File: src/rtl/bitfile_loader.sv
`default_nettype none
// ============================================================================
//  Module   : bitfile_loader
//  Purpose  : Byte-serial configuration frame receiver. Validates each frame
//             (sync, length and XOR checksum) into shadow registers and
//             commits them to the active contexts only on a good checksum.
//             ctx_sel picks the active context driven onto bitfile.
//  Revision : 1.0 - initial release
// ============================================================================
module bitfile_loader #(
  parameter int         NUM_CTX   = 4,
  parameter logic [7:0] SYNC_BYTE = 8'hA5,
  parameter int         TIMEOUT   = 255
) (
  input  logic                     clk,
  input  logic                     reset,
  input  logic                     cfg_valid,
  input  logic [7:0]               cfg_data,
  output logic                     cfg_ready,
  input  logic [$clog2(NUM_CTX):0] ctx_sel,
  output logic [7:0]               bitfile,
  output logic                     cfg_done,
  output logic                     cfg_error,
  output logic                     busy
);

  localparam int IDX_W   = $clog2(NUM_CTX);
  localparam int SEL_W   = $clog2(NUM_CTX) + 1;
  localparam int CNT_RAW = $clog2(TIMEOUT + 1);
  localparam int CNT_W   = (CNT_RAW < 8) ? 8 : CNT_RAW;

  typedef enum logic [1:0] {
    S_IDLE    = 2'd0,
    S_COUNT   = 2'd1,
    S_PAYLOAD = 2'd2,
    S_CHECK   = 2'd3
  } state_t;

  state_t             r_state;
  state_t             w_state_next;

  logic [7:0]         r_len;
  logic [IDX_W-1:0]   r_idx;
  logic [7:0]         r_chk;
  logic [CNT_W-1:0]   r_tcnt;
  logic [7:0]         r_shadow [NUM_CTX];
  logic [7:0]         r_active [NUM_CTX];

  logic               w_accept;
  logic               w_timeout;
  logic               w_clr_err;
  logic               w_set_err;
  logic               w_load_len;
  logic               w_pay;
  logic               w_commit;
  logic [7:0]         w_bitfile_next;

  assign w_accept = cfg_valid && cfg_ready;

  // Idle-gap watchdog: fires on the edge where the gap would reach TIMEOUT.
  assign w_timeout = (r_state != S_IDLE) && !w_accept &&
                     (r_tcnt == CNT_W'(TIMEOUT - 1));

  // State register; busy is registered alongside the state it reflects.
  always_ff @(posedge clk) begin
    if (reset) begin
      r_state <= S_IDLE;
      busy    <= 1'b0;
    end else begin
      r_state <= w_state_next;
      busy    <= (w_state_next != S_IDLE);
    end
  end

  // Next-state decode and per-byte control strobes.
  always_comb begin
    w_state_next = r_state;
    w_clr_err    = 1'b0;
    w_set_err    = 1'b0;
    w_load_len   = 1'b0;
    w_pay        = 1'b0;
    w_commit     = 1'b0;
    case (r_state)
      S_IDLE: begin
        if (w_accept && (cfg_data == SYNC_BYTE)) begin
          w_state_next = S_COUNT;
          w_clr_err    = 1'b1;
        end
      end
      S_COUNT: begin
        if (w_timeout) begin
          w_state_next = S_IDLE;
          w_set_err    = 1'b1;
        end else if (w_accept) begin
          if ((cfg_data != 8'd0) && (cfg_data <= 8'(NUM_CTX))) begin
            w_state_next = S_PAYLOAD;
            w_load_len   = 1'b1;
          end else begin
            w_state_next = S_IDLE;
            w_set_err    = 1'b1;
          end
        end
      end
      S_PAYLOAD: begin
        if (w_timeout) begin
          w_state_next = S_IDLE;
          w_set_err    = 1'b1;
        end else if (w_accept) begin
          w_pay = 1'b1;
          if (8'(r_idx) == (r_len - 8'd1)) begin
            w_state_next = S_CHECK;
          end
        end
      end
      S_CHECK: begin
        if (w_timeout) begin
          w_state_next = S_IDLE;
          w_set_err    = 1'b1;
        end else if (w_accept) begin
          w_state_next = S_IDLE;
          if (cfg_data == r_chk) begin
            w_commit = 1'b1;
          end else begin
            w_set_err = 1'b1;
          end
        end
      end
      default: begin
        w_state_next = S_IDLE;
      end
    endcase
  end

  // Output context mux; selectors beyond NUM_CTX read as zero.
  always_comb begin
    w_bitfile_next = 8'h00;
    for (int i = 0; i < NUM_CTX; i++) begin
      if (ctx_sel == SEL_W'(i)) begin
        w_bitfile_next = r_active[i];
      end
    end
  end

  // Frame datapath: length, index, running checksum, watchdog and flags.
  always_ff @(posedge clk) begin
    if (reset) begin
      cfg_ready <= 1'b0;
      cfg_done  <= 1'b0;
      cfg_error <= 1'b0;
      bitfile   <= 8'h00;
      r_len     <= 8'h00;
      r_idx     <= '0;
      r_chk     <= 8'h00;
      r_tcnt    <= '0;
    end else begin
      cfg_ready <= 1'b1;
      cfg_done  <= w_commit;
      bitfile   <= w_bitfile_next;
      if (w_set_err) begin
        cfg_error <= 1'b1;
      end else if (w_clr_err) begin
        cfg_error <= 1'b0;
      end
      if (w_accept || (r_state == S_IDLE)) begin
        r_tcnt <= '0;
      end else begin
        r_tcnt <= r_tcnt + 1'b1;
      end
      if (w_load_len) begin
        r_len <= cfg_data;
        r_chk <= cfg_data;
        r_idx <= '0;
      end else if (w_pay) begin
        r_chk <= r_chk ^ cfg_data;
        r_idx <= r_idx + 1'b1;
      end
    end
  end

  // Shadow capture during payload, and commit of the first N contexts.
  always_ff @(posedge clk) begin
    if (reset) begin
      for (int i = 0; i < NUM_CTX; i++) begin
        r_shadow[i] <= 8'h00;
        r_active[i] <= 8'h00;
      end
    end else begin
      for (int i = 0; i < NUM_CTX; i++) begin
        if (w_pay && (r_idx == IDX_W'(i))) begin
          r_shadow[i] <= cfg_data;
        end
        if (w_commit && (r_len > 8'(i))) begin
          r_active[i] <= r_shadow[i];
        end
      end
    end
  end

endmodule
`default_nettype wire

File: config.mk
export PLATFORM = ihp-sg13g2
export DESIGN_NAME = bitfile_loader
export DESIGN_NICKNAME = d
export VERILOG_FILES = /design/src/rtl/bitfile_loader.sv
export SDC_FILE = /design/constraint.sdc
export NUM_CORES = 1
export LEC_CHECK = 0
export ABC_CLOCK_PERIOD_IN_PS = 1400
export BUFFER_PORTS_ARGS = -buffer_cell sg13g2_buf_2
export CORE_UTILIZATION = 45
export CTS_CLUSTER_DIAMETER = 100
export CTS_CLUSTER_SIZE = 6
export DETAILED_ROUTE_END_ITERATION = 10
export GPL_TIMING_DRIVEN = 0
export PLACE_DENSITY = 0.64
export SYNTH_ARGS = -nofsm -noshare
export SYNTH_HDL_FRONTEND = slang
export SYNTH_SLANG_ARGS = --single-unit
File: constraint.sdc
create_clock -name clk -period 1.4 [get_ports clk]
set_input_delay 0.28 -clock clk [delete_from_list [all_inputs] [get_ports clk]]
set_output_delay 0.28 -clock clk [all_outputs]
set_load 0.005 [all_outputs]
* After elaboration in Yosys (flattened, before gate mapping)
Memory sizes are Yosys's and may differ from the RTL's.
Cells that the tools add are included.
Widths: inputs -> output; s select.
** Word-level totals
- Flip-flop bits (word level) :: 40
- Bits in writable memories :: 64
- Bits of input ports :: 14
- Output and inout bits :: 12
- Word-level logic and storage cells :: 141
- Memories :: 2
** Cells by class
- $add $sub $neg :: 3
- $lt $le $gt $ge :: 5
- Equality and inequality tests :: 13
- Muxes and demuxes :: 74
- Bitwise operators :: 9
- Reductions and logical operators :: 25
** Memories
- r_active :: depth 4, width 8, rd ports 4, clocked after Yosys merged registers in 0, write ports 4, RTL line 47 : logic [7:0] r_active [NUM_CTX];
- r_shadow :: depth 4, width 8, rd ports 4, clocked after Yosys merged registers in 0, write ports 4, RTL line 46 : logic [7:0] r_shadow [NUM_CTX];
** Operators with widths (number)
- $mux 8 :: 14
- $mux 1 :: 49
- $mux 2 :: 9
- $eq 8x8->1 const B :: 2
- $gt 8x1->1 const B :: 2
- $gt 8x2->1 const B :: 2
- $logic_and 1x1->1 :: 13
- $add 8x1->8 const B :: 1
- $eq 2x2->1 const B :: 4
- $eq 2x8->1 :: 1
- $eq 8x8->1 :: 1
- $le 8x3->1 const B :: 1
- $or 1x1->1 :: 8
- $pmux 2 s4 :: 1
- $reduce_bool 2->1 :: 4
- $reduce_bool 8->1 :: 1
- $sub 8x1->8 const B :: 1
- $xor 8x8->8 :: 1
- $eq 3x2->1 const B :: 2
- $eq 2x1->1 const B :: 2
- $logic_not 2->1 :: 2
- $reduce_or 2->1 :: 2
- $eq 3x1->1 const B :: 1
- $logic_not 3->1 :: 1
- other kinds (4) :: 4

* Longest topological paths before layout
Gate-level depths: netlist (run 1).
- Depth in word-level cells :: 11
- Mapped depth :: 7
- Depth with buffers taken out :: 5

* Worst setup path before layout (run 1)
OpenSTA, ideal clock, no wires.
- Path type :: in2reg
- From :: input port cfg_data[7]
- To :: memory r_active[3][7]
- Setup time :: 117 ps
- Data arrival time :: 1155 ps
- Data required time :: 1283 ps
- Slack :: 128 ps
- Cell stages on the path :: 7
- Path buffers :: 2
- Cells stage by stage :: buf_16 -> xor2_1 -> nor4_2 -> nand4_1 -> buf_4 -> mux2_1 -> and2_1
** RTL lines
- from (decl) :: RTL line 18 : input logic [7:0] cfg_data,
- to (decl) :: RTL line 47

* Worst setup path in the final report (run 1)
- From :: input port cfg_data[1]
- To :: register r_len[0]
** Between the ends
- Longest elaborated chain between the ends :: 6
- Elaborated cells between the ends (all ways) :: 7
- Those cells by class :: 1 x order compare; 4 x mux; 2 x reduce/logical
** Ends and longest elaborated chain
- $le 8x3->1 or $reduce_bool 8->1 (tied branches) :: RTL line 95 : if ((cfg_data != 8'd0) && (cfg_data <= 8'(NUM_CTX))) begin
- $logic_and 1x1->1 * :: RTL line 95
- $mux 1 * :: RTL line 95
- $mux 1 * :: RTL line 94 : end else if (w_accept) begin
- $mux 1 * :: RTL line 91 : if (w_timeout) begin
- $mux 1 * :: RTL line 83 : case (r_state)
- to (signal assigned) :: RTL line 170 : r_len <= cfg_data;
- to (decl) :: RTL line 42 : logic [7:0] r_len;
Every way passes the cells marked *; elsewhere a longest branch is shown, timed or not.
A chain may end at the register's enable or synchronous reset.

==> metrics.txt, run 1 <==
first-pass GRT wire length=25.7 mm; final total power=6.81 mW; Worst Max-Slew Pin Slew=0.344 ns; FMAX=755 MHz; IO Pins=26; DP HPWL=12.4 mm; WL final=16.4 mm; Critical Path Max Stage Delay=0.21 ns; nets=655; fill count=1086; YS warnings=1; Die Footprint=0.0315 mm^2; P_leak=609 nW; critical path class=in -> reg; # rows=37; number of buffers and inverters on the critical path=4; worst path arrival time=1.51 ns; #FFs+latches synth=104; proportion of layout cells with a drive suffix above 1=9.43%; Core ar.=0.0199 mm^2; root buf cell=buf_8; syn avg cell area=19.0 um^2; Mapped Area=0.00914 mm^2; Die W=178 um; Vias=3564; count of different cell masters after synthesis=32; sequential-to-total area share from yosys stat=55.7%; largest net degree at the start of global routing=17; max-fanout violation count=1; Slowest cell on crit path=mux2_1; cell breakdown of the critical path=buf_2 -> buf_1 -> buf_2 -> o21ai_1 -> nand4_1 -> buf_4 -> nor2_2 -> mux2_1 -> and2_1; CTS Buf Count=17; critical path's top delay family=buffers and inverters; peak supply drop=0.00958 V; GPL Wtd Cong=0.472; GRT Overall Usage=7.42%; Max Slew Vio Count=0; initial core utilization=46.0%; H-tree Lvls=4; CTS tree=done; Max-cap violations=0; Most used DFF post-synth=dfrbpq_1; Final Hold Viols=0; Tcrit/Tclk final=94.7%; synthesized instance count=481; CTS Hold Bufs=0; failing checks=fanout limit; Clock transition at path regs=0.03 ns; vias in the first global route=3668; CP Data Required Time=1.58 ns; 1st-pass router iterations=4; Setup crit end kind=flop; wire length per cell=25.4 um; crit-path max FO=8; CP most frequent cell=buf_2; commonest non-fill, non-tap cell in the layout=tiehi; RSZ-0062 raised after global routing=no; Via density=5.51; Hold WS=0.163 ns; n_taps=0; antenna violations before repair=0; area grow syn2layout=20.4%; insertion delay to the later sink of the worst-skew pair=0.30 ns; maximum root-to-sink buffer count=2; IO buf count=18; skew final=0.0131 ns; number of routed nets with antenna violations=0; Max-slew headroom=86.3%; status=finished with violations; height of the die=178 um; Worst setup SP type=input pin; global route overflow=0; drt initial violations=192; Residual DRC=0; Final setup viols=0; clock sinks=104; Min-Delay Path Class=in -> reg; crit path time final=1.33 ns; PwrDens=619 mW/mm^2; most frequent cells in the layout=tiehi, dfrbpq_1, nand2_1; ant diodes=0
==> sequential cells by signal, indices dropped and copies added (netlist names) <==
register	cells
bitfile	8
busy	1
cfg_done	1
cfg_error	1
cfg_ready	1
r_active	32
r_chk	8
r_idx	2
r_len	8
r_shadow	32
r_state	2
r_tcnt	8
==> Yosys cell counts, types with 7 or more instances <==
library cell	instances	area (um^2)
nand3_1	8	72.6
buf_4	8	116
nor2_1	30	218
a21oi_1	34	308
and2_1	44	399
nand2_1	84	610
o21ai_1	18	163
nand4_1	7	76.2
dfrbpq_1	104	5090
mux2_1	39	708
buf_1	26	189
xor2_1	19	276
==> worst reg2reg max path, delay by kind of cell, from the launching register on <==
kind | cells | stage delay, ns
buf+inv | 1 | 0.17
simple gates | 3 | 0.58
xor+xnor | 1 | 0.12
mux | 1 | 0.15
flops | 1 | 0.19
==> kinds of logic (layout without fill, tap and decap cells) <==
family                 after synthesis  in the layout  share of synthesized area (%)
AO/OA/AOI/OAI                       58             58                           5.91
XOR/XNOR                            22             22                           3.49
buffers and inverters               44            107                           4.96
flip-flops                         104            104                           55.7
multiplexers                        44             44                           9.83
other                                1            104                         0.0794
AND/OR/NAND/NOR                    208            208                           20.0
==> metal layers <==
layer	vias to the layer above	global-route usage [%]	part of all wire, %	wire (um)
Metal1	1927	-	-	-
Metal2	1585	18.6	53	8750
Metal3	52	11.8	45	7330
Metal4	0	0	2.1	342
Metal5	-	0	0	0
==> worst paths after layout <==
kind | endpoint | slack [ns] | cells past startpoint | startpoint
min | r_shadow[0][7] | 0.16 | 3 | cfg_data[7]
max | r_len[0] | 0.07 | 9 | cfg_data[1]
min reg2reg | r_len[7] | 0.27 | 1 | r_len[7]
max reg2reg | r_active[3][2] | 0.09 | 6 | r_chk[3]
==> per-stage QoR <==
| stage | instances | utilization (%) | instance area [um^2] | setup TNS, ns | worst slack (ns) |
|---|---|---|---|---|---|
| final | 647 | 55.4 | 11000 | 0 | 0.0749 |
| after CTS | 646 | 55.3 | 11000 | 0 | 0.00273 |
| after floorplan | 584 | - | 9890 | 0 | 0.128 |
| after global routing | 647 | 55.4 | 11000 | 0 | 0.00234 |
| after global placement | 602 | 50.6 | 10100 | -2.29 | -0.121 |
| after detailed placement | 620 | 51.2 | 10200 | -7.00 | -0.273 |
==> what timing repair did <==
action                     CTS  global route
pin swaps                    2             4
setup endpoints to repair    8            37
setup buffers                1             1
resized for setup            1             5
==> power by group <==
group          internal, mW  switching, mW
Sequential             4.02        0.00148
Clock                  1.73          0.884
Combinational        0.0574          0.120
==> area by class of cell <==
class,count,area (um^2),area share (%)
plain buffers,38,421,3.82
clock buffers,17,749,6.81
clock inverters,8,43.5,0.396
inverters,6,32.7,0.297
multi-input cells,332,3590,32.6
flip-flops and latches,104,5100,46.3
tie cells,104,755,6.86
repair buffers,38,321,2.92
(Power assumes the default switching activity.)
==> inputs of run 2 (changes only) <==
--- a/config.mk
+++ b/config.mk
@@ -13,6 +13,7 @@
 export DETAILED_ROUTE_END_ITERATION = 10
 export GPL_TIMING_DRIVEN = 0
 export PLACE_DENSITY = 0.64
+export RECOVER_POWER = 50
 export SYNTH_ARGS = -nofsm -noshare
 export SYNTH_HDL_FRONTEND = slang
 export SYNTH_SLANG_ARGS = --single-unit
==> run 2 against run 1 <==
The run still ends with fanout limit unresolved. Cell area decreased by 0.18%. Cell count unchanged. Critical path depth stayed put. Clock-buffer cell count did not move. Total power is essentially flat. Worst hold slack hardly changed. Critical endpoint unchanged. Largest power group unchanged. Highest routed layer unchanged.
==> metrics.txt, run 2 (synthesized netlist as in run 1, its figures left out) <==
Final Hold Viols=0 (unchanged); Combinational Power Share=2.6% (about the same); antenna violations before repair=0 (unchanged); Max-cap violations=0 (unchanged); final total power=6.81 mW (about the same); insertion delay to the later sink of the worst-skew pair=0.30 ns (about the same); height of the die=178 um (unchanged); WL Metal3=7.34 mm (was 7.33 mm); most frequent cells in the layout=tiehi, dfrbpq_1, nand2_1 (unchanged); Setup crit end kind=flop (unchanged); wire length per cell=25.4 um (about the same); reg-to-reg setup timing slack=0.09 ns (about the same); Top Registers=r_active: 32 flops, r_shadow: 32 flops (unchanged); GPL Wtd Cong=0.472 (unchanged); Clock transition at path regs=0.03 ns (about the same); worst path arrival time=1.51 ns (about the same); Setup TNS=0 ns (unchanged); nets=655 (unchanged); proportion of layout cells with a drive suffix above 1=7.73% (was 9.43%); ant diodes=0 (unchanged); drt initial violations=193 (was 192); Final WS setup=0.0745 ns (was 0.0749 ns); status=finished with violations (unchanged); P_sw=1.01 mW (about the same); Hold WS=0.163 ns (about the same); Critical Path Source=cfg_data[1] (unchanged); Residual DRC=0 (unchanged); clock sinks=104 (unchanged); # rows=37 (unchanged); Max Slew Vio Count=0 (unchanged); Die Footprint=0.0315 mm^2 (unchanged); crit-path max FO=8 (unchanged); Metal2 Track Usage GR=18.6% (unchanged); FMAX=754 MHz (was 755 MHz); Min-Delay Path Class=in -> reg (unchanged); Worst setup SP type=input pin (unchanged); global route overflow=0 (unchanged); Core ar.=0.0199 mm^2 (unchanged); r2r worst-path depth=6 (unchanged); root buf cell=buf_8 (unchanged); DP Worst Slack=-0.273 ns (unchanged); hold path depth=3 (unchanged); Metal3 GRT Util=11.8% (unchanged); H-tree Lvls=4 (unchanged); P_int=5.81 mW (about the same); clock share of power=38.3% (about the same); skew final=0.0133 ns (was 0.0131 ns); DP HPWL=12.4 mm (unchanged); RR Startpoint=r_chk[3] (unchanged); initial core utilization=46.0% (unchanged); crit path time final=1.33 ns (about the same); Final setup viols=0 (unchanged); Metal4 global-route usage=0% (unchanged); largest net degree at the start of global routing=17 (unchanged); n_taps=0 (unchanged); PwrDens=620 mW/mm^2 (was 619 mW/mm^2); vias in the first global route=3668 (unchanged); Max-slew headroom=86.2% (was 86.3%); commonest non-fill, non-tap cell in the layout=tiehi (unchanged); busiest layer in global routing=Metal2 (unchanged); DR WL Metal4=365 um (was 342 um); r2r endpoint=r_active[3][2] (unchanged); area grow syn2layout=20.2% (was 20.4%); CTS Buf Count=17 (unchanged); Worst Max-Slew Pin Slew=0.346 ns (was 0.344 ns); CTS tree=done (unchanged); first-pass GRT wire length=25.7 mm (unchanged); P_leak=609 nW (about the same); Vias=3582 (was 3564); WL final=16.4 mm (about the same); max-fanout violation count=1 (unchanged); switch share=14.8% (about the same); sequential fraction of design power=59.1% (about the same); failing checks=fanout limit (unchanged); Via density=5.54 (was 5.51); Tcrit/Tclk final=94.7% (about the same); IO Pins=26 (unchanged); RSZ-0062 raised after global routing=no (unchanged); crit path capture=r_len[0] (unchanged); CP Data Required Time=1.58 ns (about the same); critical path class=in -> reg (unchanged); maximum root-to-sink buffer count=2 (unchanged); Die W=178 um (unchanged); 1st-pass router iterations=4 (unchanged); WL Metal2=8.73 mm (was 8.75 mm); peak supply drop=0.00960 V (was 0.00958 V); GRT Overall Usage=7.42% (unchanged); number of routed nets with antenna violations=0 (unchanged); IO buf count=18 (unchanged)
[run 2: changes by cell type in the layout (fill, tap and decap cells not counted)]
cell   change
buf_1     +11
buf_2     -11
[run 2: how the worst min path moves through the flow]
stage	from	to	slack (ns)
4_1_cts	cfg_data[7]	r_shadow[0][7]	0.16
5_1_grt	cfg_data[7]	r_shadow[3][7]	0.15
3_5_place_dp	r_len[7]	r_len[7]	0.27
6_report	cfg_data[7]	r_shadow[0][7]	0.16
3_3_place_gp	r_len[6]	r_len[6]	0.26
2_1_floorplan	r_len[6]	r_len[6]	0.25
[run 2: power groups by stage]
stage | clock (mW) | sequential (mW) | combinational, mW
2_1_floorplan | 0 | 4.06 | 0.114
3_3_place_gp | 0 | 4.06 | 0.161
3_5_place_dp | 0 | 4.06 | 0.172
4_1_cts | 2.65 | 4.02 | 0.173
5_1_grt | 2.76 | 4.02 | 0.199
6_report | 2.61 | 4.02 | 0.177
[run 2: layout make-up]
class,instances,area [um^2]
fillers,1091,8890
inverters,6,32.7
plain buffers,38,421
multi-input cells,332,3590
clock buffers,17,749
tie cells,104,755
flip-flops and latches,104,5100
repair buffers,38,301
clock inverters,8,43.5
[run 2: per-stage QoR]
stage | area [um^2] | std cells | util, %
after detailed placement | 10200 | 620 | 51.2
final | 11000 | 647 | 55.3
after floorplan | 9890 | 584 | -
after CTS | 11000 | 646 | 55.3
after global placement | 10100 | 602 | 50.6
after global routing | 11000 | 647 | 55.3
[run 2: repair_timing]
item	in CTS	in global routing
setup endpoints to repair	8	37
hold buffers	0	0
gates cloned	0	0
gates resized for setup	1	5
setup buffers	1	1
pin swaps	2	4
[run 2: worst max-delay path: stages]
cell,delay [ns]
buf_2,0.08
buf_1,0.16
buf_2,0.18
o21ai_1,0.11
nand4_1,0.13
buf_4,0.12
nor2_2,0.17
mux2_1,0.21
and2_1,0.08
[run 2: per-layer routing]
layer   part of all wire (%)  up-vias
Metal5                     0        -
Metal3                    45       55
Metal1                     -     1927
Metal2                    53     1600
Metal4                   2.2        0
==> inputs of run 3 (changes only) <==
--- a/config.mk
+++ b/config.mk
@@ -7,6 +7,7 @@
 export LEC_CHECK = 0
 export ABC_CLOCK_PERIOD_IN_PS = 1400
 export BUFFER_PORTS_ARGS = -buffer_cell sg13g2_buf_2
+export CORE_MARGIN = 17
 export CORE_UTILIZATION = 45
 export CTS_CLUSTER_DIAMETER = 100
 export CTS_CLUSTER_SIZE = 6
==> run 3 against run 2 <==
The run still ends with fanout limit unresolved. Clock skew down 0.010 ns. Global-route usage is 0.090 points higher. Fmax is 0.97% lower. Register-to-register slack about the same. Setup slack got worse by 0.013 ns. Cell count rose by 0.31%. Clock-buffer cell count stayed put. Largest cell class unchanged.
==> metrics.txt, run 3 (synthesized netlist as in run 1, its figures left out) <==
initial core utilization=46.0% (unchanged); Via density=5.56 (was 5.54); Setup crit end kind=flop (unchanged); Worst setup SP type=input pin (unchanged); P_leak=612 nW (was 609 nW); CTS Buf Count=17 (unchanged); WL Metal3=7.27 mm (was 7.34 mm); Top Registers=r_active: 32 flops, r_shadow: 32 flops (unchanged); Min-Delay Path Class=in -> reg (unchanged); clock share of power=38.2% (was 38.3%); Vias=3611 (was 3582); DP HPWL=12.4 mm (about the same); Core ar.=0.0199 mm^2 (unchanged); area grow syn2layout=20.3% (was 20.2%); Combinational Power Share=2.6% (about the same); failing checks=fanout limit (unchanged); vias in the first global route=3719 (was 3668); GPL Wtd Cong=0.472 (about the same); Final Hold Viols=0 (unchanged); clock sinks=104 (unchanged); peak supply drop=0.0546 V (was 0.00960 V); global route overflow=0 (unchanged); drt initial violations=179 (was 193); P_sw=0.995 mW (was 1.01 mW); Worst Max-Slew Pin Slew=0.353 ns (was 0.346 ns); ant diodes=0 (unchanged); Final Util=55.3% (about the same); DR WL Metal4=313 um (was 365 um); final total power=6.80 mW (was 6.81 mW); IO Pins=26 (unchanged); Residual DRC=0 (unchanged); WL final=16.4 mm (about the same); root buf cell=buf_8 (unchanged); crit-path max FO=8 (unchanged); number of routed nets with antenna violations=0 (unchanged); Finished Cell Area=0.0110 mm^2 (about the same); Area after DPL=0.0102 mm^2 (unchanged); max-fanout violation count=1 (unchanged); CTS tree=done (unchanged); proportion of layout cells with a drive suffix above 1=7.55% (was 7.73%); critical path class=in -> reg (unchanged); final non-filler cell total=649 (was 647); Final setup viols=0 (unchanged); Max-cap violations=0 (unchanged); maximum root-to-sink buffer count=2 (unchanged); Max-slew headroom=85.9% (was 86.2%); Tcrit/Tclk final=95.6% (was 94.7%); RSZ-0062 raised after global routing=yes (was no); skew final=0.00301 ns (was 0.0133 ns); worst path arrival time=1.52 ns (was 1.51 ns); Die Footprint=0.0312 mm^2 (was 0.0315 mm^2); PwrDens=619 mW/mm^2 (was 620 mW/mm^2); Setup TNS=0 ns (unchanged); CP Data Required Time=1.58 ns (about the same); # rows=37 (unchanged); wire length per cell=25.3 um (was 25.4 um); DP Worst Slack=-0.268 ns (was -0.273 ns); highest metal used=Metal4 (unchanged); status=finished with violations (unchanged); H-tree Lvls=4 (unchanged); Hold WS=0.165 ns (was 0.163 ns); most frequent cells in the layout=tiehi, dfrbpq_1, nand2_1 (unchanged); FMAX=747 MHz (was 754 MHz); insertion delay to the later sink of the worst-skew pair=0.29 ns (was 0.30 ns); 1st-pass router iterations=4 (unchanged); Die W=177 um (was 178 um); GRT Overall Usage=7.51% (was 7.42%); antenna violations before repair=0 (unchanged); first-pass GRT wire length=25.9 mm (was 25.7 mm); height of the die=177 um (was 178 um); nets=657 (was 655); WL Metal2=8.86 mm (was 8.73 mm); n_taps=0 (unchanged); switch share=14.6% (was 14.8%); crit path time final=1.34 ns (was 1.33 ns); Final WS setup=0.0615 ns (was 0.0745 ns); P_int=5.81 mW (about the same); Inst Count DP=620 (unchanged); IO buf count=18 (unchanged); sequential fraction of design power=59.2% (was 59.1%); largest net degree at the start of global routing=17 (unchanged); CTS Hold Bufs=0 (unchanged); Max Slew Vio Count=0 (unchanged); commonest non-fill, non-tap cell in the layout=tiehi (unchanged); Clock transition at path regs=0.03 ns (about the same)
## run 3: cell count changes in the layout (fill, tap and decap cells not counted)
cell / before / now
buf_1: 53 / 56
buf_4: 9 / 8
dfrbpq_1: 102 / 103
dfrbpq_2: 2 / 1
nand2_1: 84 / 83
nand2_2: 0 / 1
## run 3: path summary, 6_finish.rpt
path                                   from             end  slack [ns]  cells past startpoint
worst min register to register     r_len[7]        r_len[7]        0.27                      1
worst max register to register     r_chk[3]  r_active[2][7]        0.08                      6
worst max-delay path            cfg_data[1]        r_len[0]        0.06                      9
worst min-delay path            cfg_data[7]  r_shadow[0][7]        0.17                      3
## run 3: cell type report
| class | instances | area [um^2] |
|---|---|---|
| fill | 1073 | 8880 |
| sequential | 104 | 5100 |
| multi-input combinational | 332 | 3590 |
| tie | 104 | 755 |
| clock buffer | 17 | 749 |
| buffer | 38 | 421 |
| timing repair buffer | 40 | 308 |
| clock inverter | 8 | 43.5 |
| inverter | 6 | 32.7 |
## run 3: power groups by stage
stage               sequential [mW]  clock (mW)  combinational, mW
floorplan                      4.06           0              0.114
global placement               4.06           0              0.161
detailed placement             4.06           0              0.173
CTS                            4.02        2.65              0.174
global route                   4.02        2.76              0.198
finish                         4.02        2.60              0.177
## run 3: critical path, cell delays in order
cell and delay (ns):
buf_1 0.09, buf_1 0.15, buf_2 0.17, o21ai_1 0.11, nand4_1 0.13, buf_4 0.13
nor2_2 0.18, mux2_1 0.21, and2_1 0.08
## run 3: what timing repair did
| item | in CTS | in global routing |
|---|---|---|
| pin swaps | 2 | 4 |
| setup buffers | 1 | 3 |
| gates resized for setup | 2 | 3 |
| setup endpoints to repair | 12 | 41 |
## run 3: routing by layer
layer   up-vias  track usage (%)
Metal4        0           0.0725
Metal3       57             12.0
Metal5        -                0
Metal2     1624             18.8
Metal1     1930                -
